$ cat config.mk
export PLATFORM = ihp-sg13g2
export DESIGN_NAME = fu_result_queue
export DESIGN_NICKNAME = d
export VERILOG_FILES = /design/src/rtl/fu_result_queue_pkg.sv /design/src/rtl/result_fifo.sv /design/src/rtl/fu_result_queue.sv
export SDC_FILE = /design/constraint.sdc
export NUM_CORES = 1
export LEC_CHECK = 0
export BUFFER_PORTS_ARGS = -buffer_cell sg13g2_buf_2
export CORE_UTILIZATION = 39
export CTS_CLUSTER_DIAMETER = 100
export DETAILED_ROUTE_END_ITERATION = 12
export PLACE_DENSITY = 0.64
export SYNTH_ARGS = -nofsm -noshare
export SYNTH_HDL_FRONTEND = slang
export SYNTH_HIERARCHICAL = 1
export SYNTH_SLANG_ARGS = --single-unit
$ cat constraint.sdc
create_clock -name in_clk -period 2.5 [get_ports in_clk]
set_input_delay 0.125 -clock in_clk [delete_from_list [all_inputs] [get_ports in_clk]]
set_output_delay 0.125 -clock in_clk [all_outputs]
set_load 0.02 [all_outputs]
$ cat src/rtl/fu_result_queue_pkg.sv
// Shared types for the FU result queue: the result record carried from the FUs to the ROB.
`ifndef GPR_SIZE
`define GPR_SIZE 32
`endif
`ifndef ROB_IDX_SIZE
`define ROB_IDX_SIZE 5
`endif

package fu_result_queue_pkg;

    typedef logic [3:0] nzcv_t;

    typedef struct packed {
        logic [`ROB_IDX_SIZE-1:0] rob_index;
        logic [`GPR_SIZE-1:0]     value;
        logic                     set_nzcv;
        nzcv_t                    nzcv;
        logic                     condition;
    } fu_result_t;

endpackage

$ cat src/rtl/result_fifo.sv
// Ring-buffer FIFO of arbitrary record type T with synchronous flush and occupancy count.
module result_fifo #(
    parameter int unsigned DEPTH = 4,
    parameter type         T     = logic [7:0]
) (
    input  logic                   clk_i,
    input  logic                   rst_ni,
    input  logic                   flush_i,
    input  logic                   push_i,
    input  logic                   pop_i,
    input  T                       wdata_i,
    output T                       rdata_o,
    output logic [$clog2(DEPTH):0] count_o,
    output logic                   full_o,
    output logic                   empty_o
);

    localparam int unsigned AW = $clog2(DEPTH);
    localparam int unsigned CW = AW + 1;
    localparam logic [CW-1:0] FullLevel = CW'(DEPTH);

    T              mem_q [DEPTH];
    logic [AW-1:0] wr_ptr_q, wr_ptr_d;
    logic [AW-1:0] rd_ptr_q, rd_ptr_d;
    logic [CW-1:0] count_q, count_d;
    logic          do_push, do_pop;

    assign full_o  = (count_q == FullLevel);
    assign empty_o = (count_q == '0);

    // A push into a full queue only lands if the head leaves in the same cycle.
    assign do_pop  = pop_i & ~empty_o & ~flush_i;
    assign do_push = push_i & (~full_o | do_pop) & ~flush_i;

    always_comb begin
        wr_ptr_d = wr_ptr_q;
        rd_ptr_d = rd_ptr_q;
        count_d  = count_q;
        if (flush_i) begin
            rd_ptr_d = wr_ptr_q;
            count_d  = '0;
        end else begin
            if (do_push) wr_ptr_d = wr_ptr_q + 1'b1;
            if (do_pop)  rd_ptr_d = rd_ptr_q + 1'b1;
            count_d = count_q + CW'(do_push) - CW'(do_pop);
        end
    end

    always_ff @(posedge clk_i or negedge rst_ni) begin
        if (!rst_ni) begin
            wr_ptr_q <= '0;
            rd_ptr_q <= '0;
            count_q  <= '0;
        end else begin
            wr_ptr_q <= wr_ptr_d;
            rd_ptr_q <= rd_ptr_d;
            count_q  <= count_d;
        end
    end

    always_ff @(posedge clk_i) begin
        if (do_push) mem_q[wr_ptr_q] <= wdata_i;
    end

    assign rdata_o = mem_q[rd_ptr_q];
    assign count_o = count_q;

endmodule

$ cat src/rtl/fu_result_queue.sv
// Result buffer between the FUs and the ROB: in-order FIFO, RS back-pressure, sticky overflow.
// Optional same-cycle bypass into the ROB when empty is enabled by `FU_RESULT_BYPASS_EN.
`ifndef GPR_SIZE
`define GPR_SIZE 32
`endif
`ifndef ROB_IDX_SIZE
`define ROB_IDX_SIZE 5
`endif

module fu_result_queue
    import fu_result_queue_pkg::*;
#(
    parameter int unsigned DEPTH        = 4,
    parameter int unsigned STALL_MARGIN = 1
) (
    input  logic                     in_clk,
    input  logic                     in_rst_n,
    input  logic                     in_flush,
    input  logic                     in_fu_done,
    input  logic [`ROB_IDX_SIZE-1:0] in_fu_dst_rob_index,
    input  logic [`GPR_SIZE-1:0]     in_fu_value,
    input  logic                     in_fu_set_nzcv,
    input  nzcv_t                    in_fu_nzcv,
    input  logic                     in_fu_condition,
    output logic                     out_rs_stall,
    input  logic                     in_rob_ready,
    output logic                     out_rob_valid,
    output logic [`ROB_IDX_SIZE-1:0] out_rob_dst_rob_index,
    output logic [`GPR_SIZE-1:0]     out_rob_value,
    output logic                     out_rob_set_nzcv,
    output nzcv_t                    out_rob_nzcv,
    output logic                     out_rob_condition,
    output logic                     out_overflow
);

    localparam int unsigned CW = $clog2(DEPTH) + 1;
    localparam logic [CW-1:0] StallLevel = CW'(DEPTH - STALL_MARGIN);

    fu_result_t    fu_in, fifo_head, head;
    logic [CW-1:0] count;
    logic          full, empty;
    logic          push, pop, bypass, fifo_push;
    logic          overflow_q;

    assign fu_in = '{
        rob_index: in_fu_dst_rob_index,
        value:     in_fu_value,
        set_nzcv:  in_fu_set_nzcv,
        nzcv:      in_fu_nzcv,
        condition: in_fu_condition
    };

`ifdef FU_RESULT_BYPASS_EN
    assign bypass = empty & in_fu_done & in_rob_ready & ~in_flush;
`else
    assign bypass = 1'b0;
`endif

    assign push      = in_fu_done & ~in_flush;
    assign pop       = ~empty & in_rob_ready & ~in_flush;
    assign fifo_push = push & ~bypass;

    result_fifo #(
        .DEPTH (DEPTH),
        .T     (fu_result_t)
    ) u_fifo (
        .clk_i   (in_clk),
        .rst_ni  (in_rst_n),
        .flush_i (in_flush),
        .push_i  (fifo_push),
        .pop_i   (pop),
        .wdata_i (fu_in),
        .rdata_o (fifo_head),
        .count_o (count),
        .full_o  (full),
        .empty_o (empty)
    );

    always_ff @(posedge in_clk or negedge in_rst_n) begin
        if (!in_rst_n) begin
            overflow_q <= 1'b0;
        end else if (full & push & ~pop) begin
            overflow_q <= 1'b1;
        end
    end

    assign out_rs_stall = (count >= StallLevel) | in_flush;
    assign out_overflow = overflow_q;

    // Data lines read as zero whenever nothing valid is presented.
    always_comb begin
        head = '0;
        if (bypass) begin
            head = fu_in;
        end else if (!empty) begin
            head = fifo_head;
        end
        out_rob_valid         = ~empty | bypass;
        out_rob_dst_rob_index = head.rob_index;
        out_rob_value         = head.value;
        out_rob_set_nzcv      = head.set_nzcv;
        out_rob_nzcv          = head.nzcv;
        out_rob_condition     = head.condition;
    end

endmodule

==> flow_summary_export.csv, run 1 <==
group,metric,value,unit
synthesis,synth_top_area_share,0.569,
synthesis,synth.area.top_cells,"dfrbpq_1 (57%), mux2_1 (20%), mux4_1 (11%)",
synthesis,yosysSeqAreaShare,0.569,
timing,whs,0.0812,ns
floorplanning,core-area,39100,µm²
critical_path,critPathLaunchType,"flop",
clock_network,clock-sinks,180,
synthesis,yosysTopAreaCell,"dfrbpq_1",
pwr,p_leak,1.38,µW
global_route,grt-ovfl-total,0,
global_route,grt_max_degree,17,
floorplanning,dieArea,54900,µm²
synthesis,synthMuxAreaShare,0.310,
timing,final-max-slew-violation-count,0,
clock_network,clk_pin_slew,0.03,ns
global_route,grt_use_total,0.0625,
critical_path,crit_path_max_incr_delay,0.32,ns
floorplanning,fp.dieW,234,µm
drt,drc,0,
place,placed_cell_area,17000,µm²
synthesis,ys.flop_type,"dfrbpq_1",
synthesis,syn_area,15500,µm²
hold_path,hp-class,"input port to flop",
synthesis,avgSynthCellArea,29.2,µm²
critical_path,r2r-start,"u_fifo/count_o[1]",
global_route,antenna_found_initial,0,
timing,slew_headroom,0.839,
synthesis,ys_ff_latch,180,
cells_and_area,fin_nets,951,
critical_path,crit_slowest_cell,"nand3b_1",
synthesis,syn_inst,530,
timing,finalCritPeriodShare,0.746,
synthesis,synth_warnings,4,
clock_network,cts_hold_buf,45,
floorplanning,rows,52,
hold_path,hp-start,"in_flush",
timing,setup_tns,0,ns
timing,skew,0.00706,ns
timing,worst_slew_pin_slew,0.403,ns
clock_network,post-cts-setup-buffers,0,
cells_and_area,fillers,2117,
clock_network,cts.repair.resized,0,
critical_path,arrival,2.12,ns
hold_path,min_path_cells,4,
timing,grt_setup_unrepaired,"false",
critical_path,ff2ff_path_depth,9,
clock_network,cts_buffers,49,
drt,drt_iter0_drc,162,
critical_path,critPathMaxFanout,8,
pwr,ir_drop,7.76,mV
drt,num_vias,4888,
drt,ant_nets,0,
critical_path,reg2reg_setup_slack,0.63,ns
drt,detailedRoute.firstPassIterationCount,4,
synthesis,synth_compound_area_frac,0.00668,
clock_network,clk_path_buf_depth,3,
pwr,finalPower,11400,µW
clock_network,h-tree-depth,5,
timing,drv_fanout,1,
place,detailed_place_hpwl,18.6,mm
critical_path,end_kind,"flop",
critical_path,crit_chain,"nor3_1, nand2b_1, nor2_1, nor2b_2, a21oi_2, nand3b_1, buf_4, buf_2, mux2_1",
clock_network,clk_root_buffer_cell,"buf_8",
timing,timing.fmax,536,MHz
timing,hold_viol,0,
floorplanning,pin_count,94,
cells_and_area,area_growth,24.7,%
timing,min_period,1.87,ns
synthesis,synth_comb_area_leader,"multiplexers",
floorplanning,die_h,234,µm
critical_path,required,2.75,ns
flow_run,cap_violations,0,
drt,via_per_inst,5.35,
pwr,cellPowerDensity,590,nW/µm²
outcome,outcome,"finished, violations left",
drt,wl,25.1,mm
cells_and_area,design_area,19300,µm²
clock_network,clock_latency,0.38,ns
place,gp_congestion,0.493,
synthesis,synth-xor-area-share,0.00281,
place,portBuffers,93,
global_route,grt_pass1_vias,5601,
cells_and_area,drive_above_1_share,0.180,
synthesis,ys_types,30,
hold_path,min_to,"u_fifo/wr_ptr_q[0]",
critical_path,rr_endpoint,"u_fifo/mem_q[1][20]",
cells_and_area,insertedDiodeCount,0,
floorplanning,start_util,0.396,
global_route,grt_pass1_wl,39.1,mm
outcome,violations,"fanout limit",
timing,setup_viol,0,
drt,wl_per_cell,27.5,µm
clock_network,cts_tree,"built",
synthesis,yosys.area_share.simple,0.0453,
floorplanning,num_tap_cells,0,
critical_path,critPathKind,"flop to flop",
-- kinds of logic (layout without fill, tap and decap cells) --
family | Yosys count | in the layout
simple gates | 76 | 76
xor+xnor | 3 | 3
other cells | 1 | 172
buf+inv | 43 | 255
mux | 217 | 217
compound gates | 10 | 10
flops | 180 | 180
-- critical path, delay by kind of cell (launching register included) --
kind | cells | cell delay [ns]
AND/OR/NAND/NOR | 5 | 0.84
flip-flops | 1 | 0.25
buffers and inverters | 2 | 0.36
AO/OA/AOI/OAI | 1 | 0.12
multiplexers | 1 | 0.16
-- cell usage in the layout, fill, tap and decap left out, types with 2 or more instances in the layout --
| master | count |
|---|---|
| a21o_1 | 2 |
| and2_1 | 2 |
| buf_1 | 39 |
| buf_16 | 16 |
| buf_2 | 101 |
| buf_4 | 5 |
| buf_8 | 33 |
| dfrbpq_1 | 180 |
| dlygate4sd3_1 | 45 |
| inv_1 | 16 |
| mux2_1 | 170 |
| mux2_2 | 4 |
| mux4_1 | 43 |
| nand2_1 | 4 |
| nand2b_1 | 5 |
| nand3_1 | 3 |
| nand3b_1 | 2 |
| nor2_1 | 4 |
| nor2b_1 | 47 |
| nor3_1 | 3 |
| o21ai_1 | 6 |
| tiehi | 172 |
| xnor2_1 | 3 |
-- registers in the layout, indices dropped and copies added (netlist names) --
signal           flops
u_fifo/mem_q       172
u_fifo/count_o       3
u_fifo/rd_ptr_q      2
u_fifo/wr_ptr_q      2
out_overflow         1
-- how the worst max path moves through the flow --
stage / startpoint / to / cells past startpoint
2_1_floorplan: u_fifo/count_o[0] / u_fifo/mem_q[0][0] / 11
3_3_place_gp: u_fifo/count_o[1] / u_fifo/mem_q[2][12] / 9
3_5_place_dp: u_fifo/count_o[1] / u_fifo/mem_q[1][16] / 9
4_1_cts: u_fifo/count_o[1] / u_fifo/mem_q[1][14] / 9
5_1_grt: u_fifo/count_o[1] / u_fifo/mem_q[1][21] / 9
6_report: u_fifo/count_o[1] / u_fifo/mem_q[1][20] / 9
-- cell usage after synthesis, drive strengths merged, types with 2 or more instances --
cell    count
dfrbpq    180
mux2      174
nor2b      48
mux4       43
buf        39
nand2b      6
o21ai       6
nor2        5
inv         4
nand2       4
nor3        4
nand3       3
xnor2       3
a21o        2
a21oi       2
and2        2
nand3b      2
-- metrics by stage --
| step | std cells | worst slack, ns | util |
|---|---|---|---|
| after floorplan | 701 | 1.05 | - |
| after global placement | 807 | 0.735 | 0.436 |
| after detailed placement | 807 | 0.645 | 0.436 |
| after CTS | 913 | 0.608 | 0.495 |
| after global routing | 913 | 0.390 | 0.495 |
| final | 913 | 0.634 | 0.495 |
-- layer usage --
metal	part of all wire	wire length (µm)	vias up	global-route usage
Metal1	-	-	2704	-
Metal2	0.53	13200	2168	0.147
Metal3	0.47	11700	14	0.107
Metal4	0.0049	124	2	0
Metal5	0.00028	7	-	0
-- cell type report --
class / instances / area (µm²) / area share
tie cells: 172 / 1250 / 0.0646
flip-flops and latches: 180 / 8820 / 0.457
clock buffers: 49 / 1500 / 0.0779
multi-input cells: 306 / 5650 / 0.293
clock inverters: 12 / 65.3 / 0.00338
inverters: 4 / 21.8 / 0.00113
repair buffers: 190 / 2010 / 0.104
-- power by group --
part           internal, µW  switching, µW
registers              5720            458
logic                  1680            714
clock network          1910            914
total                  9310           2090
(Power assumes the default switching activity.)
==> run 2, diff against run 1 <==
Settings changed: ABC_AREA set to 1.
Clock period 2.5 ns to 1.8 ns, I/O delays scaled along.
==> run 2 against run 1 <==
The flow still finishes with violations (fanout limit). Area after synthesis rose by 6.3%. Largest power group unchanged. Power rose by 39%. Cell area rose by 6.7%. Critical endpoint is now out_rob_value[9]. Synthesized cell count grew 82%. Clock power up 40%. Critical path type is now flop to primary output.
==> flow_summary_export.csv, run 2 <==
group,metric,value,unit
outcome,outcome,"finished, violations left",
outcome,violations,"fanout limit",
synthesis,synth-xor-area-share,0.00353,
floorplanning,fp.dieW,240,µm
synthesis,yosysTopAreaCell,"dfrbpq_1",
cells_and_area,layout_common_cells,"nand2_1 (182), dfrbpq_1 (180), tiehi (172), buf_2 (120), a21oi_1 (96)",
synthesis,synth.area.top_cells,"dfrbpq_1 (54%), nand2_1 (8.0%), a21oi_2 (7.1%)",
timing,setup_viol,0,
synthesis,yosys.area_share.simple,0.159,
floorplanning,num_tap_cells,0,
clock_network,cts_buffers,49,
synthesis,synth_warnings,4,
global_route,antenna_found_initial,0,
pwr,clkPwrFrac,0.249,
clock_network,cts_tree,"built",
pwr,netSwitchingPower,3750,µW
drt,num_vias,7264,
cells_and_area,drive_above_1_share,0.199,
floorplanning,core-area,41100,µm²
pwr,intPower,12100,µW
synthesis,synthMuxAreaShare,0,
floorplanning,rows,53,
floorplanning,start_util,0.401,
cells_and_area,area_growth,25.2,%
global_route,grt_use_total,0.0702,
synthesis,yosysSeqAreaShare,0.536,
global_route,grt_pass1_wl,48.4,mm
flow_run,cap_violations,0,
place,detailed_place_hpwl,23.0,mm
timing,finalCritPeriodShare,0.949,
pwr,swShare,0.236,
drt,wl_metal4,294,µm
hold_path,hp-class,"input port to flop",
timing,timing.fmax,586,MHz
place,placed_cells,1273,
drt,drt_iter0_drc,283,
synthesis,synth_top_area_share,0.536,
drt,ant_nets,0,
timing,worst_slew_pin_slew,0.242,ns
critical_path,critPathKind,"flop to primary output",
drt,wl_metal3,14.0,mm
pwr,ir_drop,15.4,mV
drt,detailedRoute.firstPassIterationCount,4,
cells_and_area,fin_nets,1422,
clock_network,h-tree-depth,5,
clock_network,clk_pin_slew,0.03,ns
cells_and_area,layout_commonest_cell,"nand2_1",
critical_path,end_kind,"primary output",
critical_path,critPathLaunchType,"flop",
synthesis,ys_ff_latch,180,
synthesis,ys_top_cells_by_count,"nand2_1 (182), dfrbpq_1 (180), a21oi_1 (96), nor2_1 (88), o21ai_1 (87)",
clock_network,clk_path_buf_depth,3,
pwr,combPwrFrac,0.209,
global_route,grt-ovfl-total,0,
synthesis,synth_most_common_cell,"nand2_1",
drt,wl,30.5,mm
place,portBuffers,93,
timing,drv_fanout,1,
clock_network,clk_root_buffer_cell,"buf_8",
timing,final-max-slew-violation-count,0,
clock_network,clock_latency,0.37,ns
critical_path,arrival,1.62,ns
synthesis,syn_inst,964,
timing,skew,0.00667,ns
place,gp_congestion,0.481,
synthesis,avgSynthCellArea,17.1,µm²
cells_and_area,regMostFlops,"u_fifo/mem_q",
synthesis,synth_compound_area_frac,0.201,
drt,wl_per_cell,22.1,µm
drt,wl_metal2,16.2,mm
pwr,p_leak,1.40,µW
floorplanning,die_h,240,µm
timing,setup_tns,0,ns
drt,via_per_inst,5.25,
clock_network,clock-sinks,180,
cells_and_area,insertedDiodeCount,0,
synthesis,ys_types,25,
floorplanning,dieArea,57800,µm²
cells_and_area,largest_reg_flops,172,
timing,min_period,1.71,ns
synthesis,ys.flop_type,"dfrbpq_1",
critical_path,critPathMaxFanout,8,
cells_and_area,fillers,2417,
timing,grt_setup_unrepaired,"true",
critical_path,required,1.71,ns
pwr,cellPowerDensity,770,nW/µm²
synthesis,syn_area,16500,µm²
timing,hold_viol,0,
timing,slew_headroom,0.904,
global_route,grt_pass1_vias,7756,
cells_and_area,layout.cells.non_filler,1384,
pwr,sequentialPowerShare,0.541,
global_route,grt_max_degree,17,
timing,whs,0.104,ns
synthesis,synth_comb_area_leader,"compound AO/OA/AOI/OAI gates",
floorplanning,pin_count,94,
drt,drc,0,
==> run 2: cell types whose count changed in the layout (fill, tap and decap cells not counted), sizes merged, moves of 3 or more <==
cell / previous run / this run
buf: 194 / 264
mux4: 43 / 0
nand2b: 6 / 3
nand2: 4 / 187
o21ai: 6 / 87
inv: 16 / 71
a22oi: 0 / 43
a21oi: 2 / 176
nor3: 4 / 1
nand3: 3 / 7
nor2: 5 / 93
mux2: 174 / 0
==> run 2: final cells by class <==
type | instances | area (µm²) | area share
clock inverters | 12 | 65.3 | 0.00317
tie cells | 172 | 1250 | 0.0605
multi-input cells | 650 | 5970 | 0.290
repair buffers | 262 | 2680 | 0.130
inverters | 59 | 328 | 0.0159
flip-flops and latches | 180 | 8820 | 0.428
clock buffers | 49 | 1500 | 0.0729
==> run 2: power groups by stage <==
stage	Clock [µW]	Sequential [µW]	Combinational (µW)
floorplan	0	8410	2540
global placement	0	8610	3160
detailed placement	0	8640	3240
CTS	4000	8610	3330
global route	4170	8750	3750
finish	3960	8600	3330
==> run 2: through the flow <==
step	cell area [µm²]	utilization	total power [µW]	setup WS, ns
2_1_floorplan	17700	-	10900	0.452
3_3_place_gp	18200	0.444	11800	0.0962
3_5_place_dp	18200	0.444	11900	0.0440
4_1_cts	20600	0.501	15900	0.00260
5_1_grt	20600	0.502	16700	-0.0599
6_report	20600	0.502	15900	0.0923
==> run 2: kinds of logic after synthesis <==
| kind of cell | count (synthesis) |
|---|---|
| AO/OA/AOI/OAI | 307 |
| XOR/XNOR | 4 |
| buffers and inverters | 133 |
| flip-flops | 180 |
| other | 1 |
| AND/OR/NAND/NOR | 339 |
==> run 2: layer usage <==
layer,up-vias,GRT usage,part of all wire
Metal5,-,0,0
Metal3,65,0.119,0.46
Metal4,0,0.000378,0.0096
Metal2,3216,0.165,0.53
Metal1,3983,-,-
==> run 2: final timing paths <==
path	startpoint	end	slack, ns	cells after the start
hold / removal	in_flush	u_fifo/rd_ptr_q[1]	0.10	3
hold reg to reg	u_fifo/mem_q[2][41]	u_fifo/mem_q[2][41]	0.29	2
min in group asynchronous	in_rst_n	out_overflow	0.36	2
max in group asynchronous	in_rst_n	u_fifo/wr_ptr_q[0]	1.41	2
setup / recovery	u_fifo/rd_ptr_q[0]	out_rob_value[9]	0.09	7
setup reg to reg	u_fifo/count_o[1]	u_fifo/mem_q[3][20]	0.19	16
==> run 2: what timing repair did <==
item	4_1_cts	5_1_grt
setup buffers	0	3
setup endpoints to repair	6	121
resized for setup	2	16
hold endpoints to repair	172	0
hold buffers	47	0
==> run 2: critical path, stage by stage, from the launching register on <==
cell and delay, ns:
dfrbpq_1 0.26, inv_2 0.12, buf_1 0.19, buf_1 0.21, nand2_1 0.09, a22oi_1 0.15, nor2b_1 0.13, buf_2 0.11
==> run 3, diff against run 2 <==
Settings changed: REMOVE_ABC_BUFFERS set to 1, SETUP_SLACK_MARGIN set to 0.5.
==> run 3 against run 2 <==
The run still ends with fanout limit unresolved. Count of clock-buffer cells in the layout is the same. Worst hold slack gained 0.034 ns. Largest power group unchanged. Flip-flop and latch count is the same. Cell count grew 4.4%. Combinational power grew 35%. Power grew 8.5%. Register-to-register slack gained 0.10 ns. Critical endpoint is now out_overflow. Sequential power grew 2%. Cell area grew 16%. Via count grew 4.9%. Non-clock buffer count grew 61.
==> flow_summary_export.csv, run 3 (synthesis results as in run 2) <==
group,metric,value,unit
outcome,outcome,"finished, violations left",
outcome,violations,"fanout limit",
drt,num_vias,7622,
timing,drv_fanout,1,
drt,drt_iter0_drc,309,
floorplanning,dieArea,57800,µm²
cells_and_area,layout_common_cells,"dfrbpq_1 (175), nand2_1 (172), tiehi (172), a21oi_2 (114), buf_8 (107)",
drt,wl_metal3,14.6,mm
global_route,grt_use_total,0.0754,
cells_and_area,regMostFlops,"u_fifo/mem_q",
timing,final-max-slew-violation-count,0,
floorplanning,die_h,240,µm
timing,min_period,1.51,ns
cells_and_area,drive_above_1_share,0.346,
pwr,sequentialPowerShare,0.509,
critical_path,crit_slowest_cell,"dfrbpq_2",
global_route,grt_pass1_wl,51.4,mm
timing,hold_viol,0,
drt,detailedRoute.firstPassIterationCount,4,
critical_path,required,2.06,ns
floorplanning,pin_count,94,
timing,grt_setup_unrepaired,"true",
pwr,intPower,13100,µW
clock_network,clk_path_buf_depth,3,
drt,ant_nets,0,
drt,wl_metal2,18.8,mm
clock_network,cts_buffers,49,
clock_network,clk_pin_slew,0.03,ns
timing,timing.fmax,662,MHz
critical_path,arrival,1.77,ns
drt,drc,0,
global_route,grt_pass1_vias,8058,
timing,setup_viol,0,
floorplanning,num_tap_cells,0,
drt,via_per_inst,5.27,
pwr,combPwrFrac,0.261,
timing,skew,0.00489,ns
clock_network,h-tree-depth,5,
pwr,clkPwrFrac,0.230,
clock_network,clock-sinks,180,
place,placed_cell_area,18200,µm²
pwr,cellPowerDensity,718,nW/µm²
global_route,grt_max_degree,17,
place,detailed_place_hpwl,22.9,mm
critical_path,crit_path_max_incr_delay,0.18,ns
drt,wl_per_cell,23.3,µm
critical_path,critPathMaxFanout,2,
clock_network,clock_latency,0.38,ns
cells_and_area,area_growth,45.9,%
place,gp_congestion,0.479,
cells_and_area,fin_nets,1483,
clock_network,clk_root_buffer_cell,"buf_8",
global_route,antenna_found_initial,0,
hold_path,hp-class,"input port to flop",
cells_and_area,insertedDiodeCount,0,
timing,whs,0.138,ns
drt,wl_metal4,332,µm
critical_path,critPathLaunchType,"flop",
pwr,p_leak,1.29,µW
pwr,finalPower,17200,µW
floorplanning,start_util,0.401,
pwr,swShare,0.242,
timing,setup_tns,0,ns
critical_path,critPathKind,"flop to flop",
critical_path,crit_top_cell,"buf_1",
place,portBuffers,93,
cells_and_area,layout_commonest_cell,"dfrbpq_1",
clock_network,cts_tree,"built",
pwr,ir_drop,12.0,mV
cells_and_area,final_util,0.585,
critical_path,end_kind,"flop",
critical_path,crit_chain,"nor2_2, nand2_2, inv_2, nor2_2, nand2_2, buf_1, buf_1, buf_1, buf_1, buf_1, buf_1, buf_2, buf_1, buf_1, buf_1, buf_1, buf_1, buf_1, nand2_2, nand2_1",
floorplanning,core-area,41100,µm²
timing,finalCritPeriodShare,0.839,
global_route,grt-ovfl-total,0,
drt,wl,33.7,mm
cells_and_area,design_area,24000,µm²
drt,highest_layer,"Metal5",
floorplanning,fp.dieW,240,µm
cells_and_area,fillers,2136,
timing,worst_slew_pin_slew,0.198,ns
cells_and_area,largest_reg_flops,172,
flow_run,cap_violations,0,
floorplanning,rows,53,
pwr,netSwitchingPower,4160,µW
timing,slew_headroom,0.921,
-- run 3: cell count changes in the layout (fill, tap and decap cells not counted), moves of 16 or more --
| cell | previous run | this run |
|---|---|---|
| nor2_2 | 5 | 80 |
| buf_8 | 39 | 107 |
| buf_2 | 120 | 104 |
| buf_1 | 84 | 60 |
| a21oi_2 | 80 | 114 |
| buf_16 | 16 | 51 |
| a21oi_1 | 96 | 62 |
| nor2_1 | 88 | 13 |
-- run 3: power groups by stage --
stage | logic (µW) | clock network, µW | registers [µW]
after global placement | 3110 | 0 | 8630
after CTS | 4130 | 4010 | 8690
final | 4500 | 3970 | 8770
after floorplan | 2290 | 0 | 8500
after detailed placement | 3200 | 0 | 8650
after global routing | 4930 | 4210 | 8910
-- run 3: timing repair --
action / CTS / global route
gates resized for setup: 298 / 137
setup buffers: 57 / 15
hold buffers: 46 / 0
pin swaps: 27 / 26
endpoints found under the setup margin: 216 / 216
endpoints found under the hold margin: 175 / 0
-- run 3: path summary, 6_finish.rpt --
kind / start / endpoint / slack [ns] / depth (start not counted)
min: in_flush / u_fifo/rd_ptr_q[1] / 0.14 / 3
min in group asynchronous: in_rst_n / out_overflow / 0.37 / 2
max in group asynchronous: in_rst_n / u_fifo/count_o[1] / 1.41 / 2
min reg2reg: u_fifo/mem_q[0][34] / u_fifo/mem_q[0][34] / 0.29 / 2
max reg2reg: u_fifo/count_o[0] / out_overflow / 0.29 / 20
max: u_fifo/count_o[0] / out_overflow / 0.29 / 20
-- run 3: final cells by class --
| class | count | area, µm² | area share |
|---|---|---|---|
| clock buffer | 49 | 1500 | 0.0626 |
| tie | 172 | 1250 | 0.0520 |
| clock inverter | 12 | 65.3 | 0.00272 |
| timing repair buffer | 323 | 5520 | 0.230 |
| inverter | 59 | 345 | 0.0144 |
| multi-input combinational | 650 | 6510 | 0.271 |
| sequential | 180 | 8830 | 0.368 |
-- run 3: metal layers --
| metal | up-vias | track usage |
|---|---|---|
| Metal1 | 4121 | - |
| Metal2 | 3421 | 0.183 |
| Metal3 | 76 | 0.124 |
| Metal4 | 4 | 0 |
| Metal5 | - | 0 |
-- run 3: through the flow --
step / cells / setup slack [ns]
floorplan: 1061 / -1.36
global placement: 1266 / 0.198
detailed placement: 1266 / 0.120
CTS: 1430 / 0.325
global route: 1445 / 0.204
finish: 1445 / 0.290
-- run 3: worst max-delay path: cells and delay by family, from the launching register on --
kind | cells | cell delay [ns]
simple gates | 6 | 0.28
flops | 1 | 0.18
buf+inv | 14 | 0.92
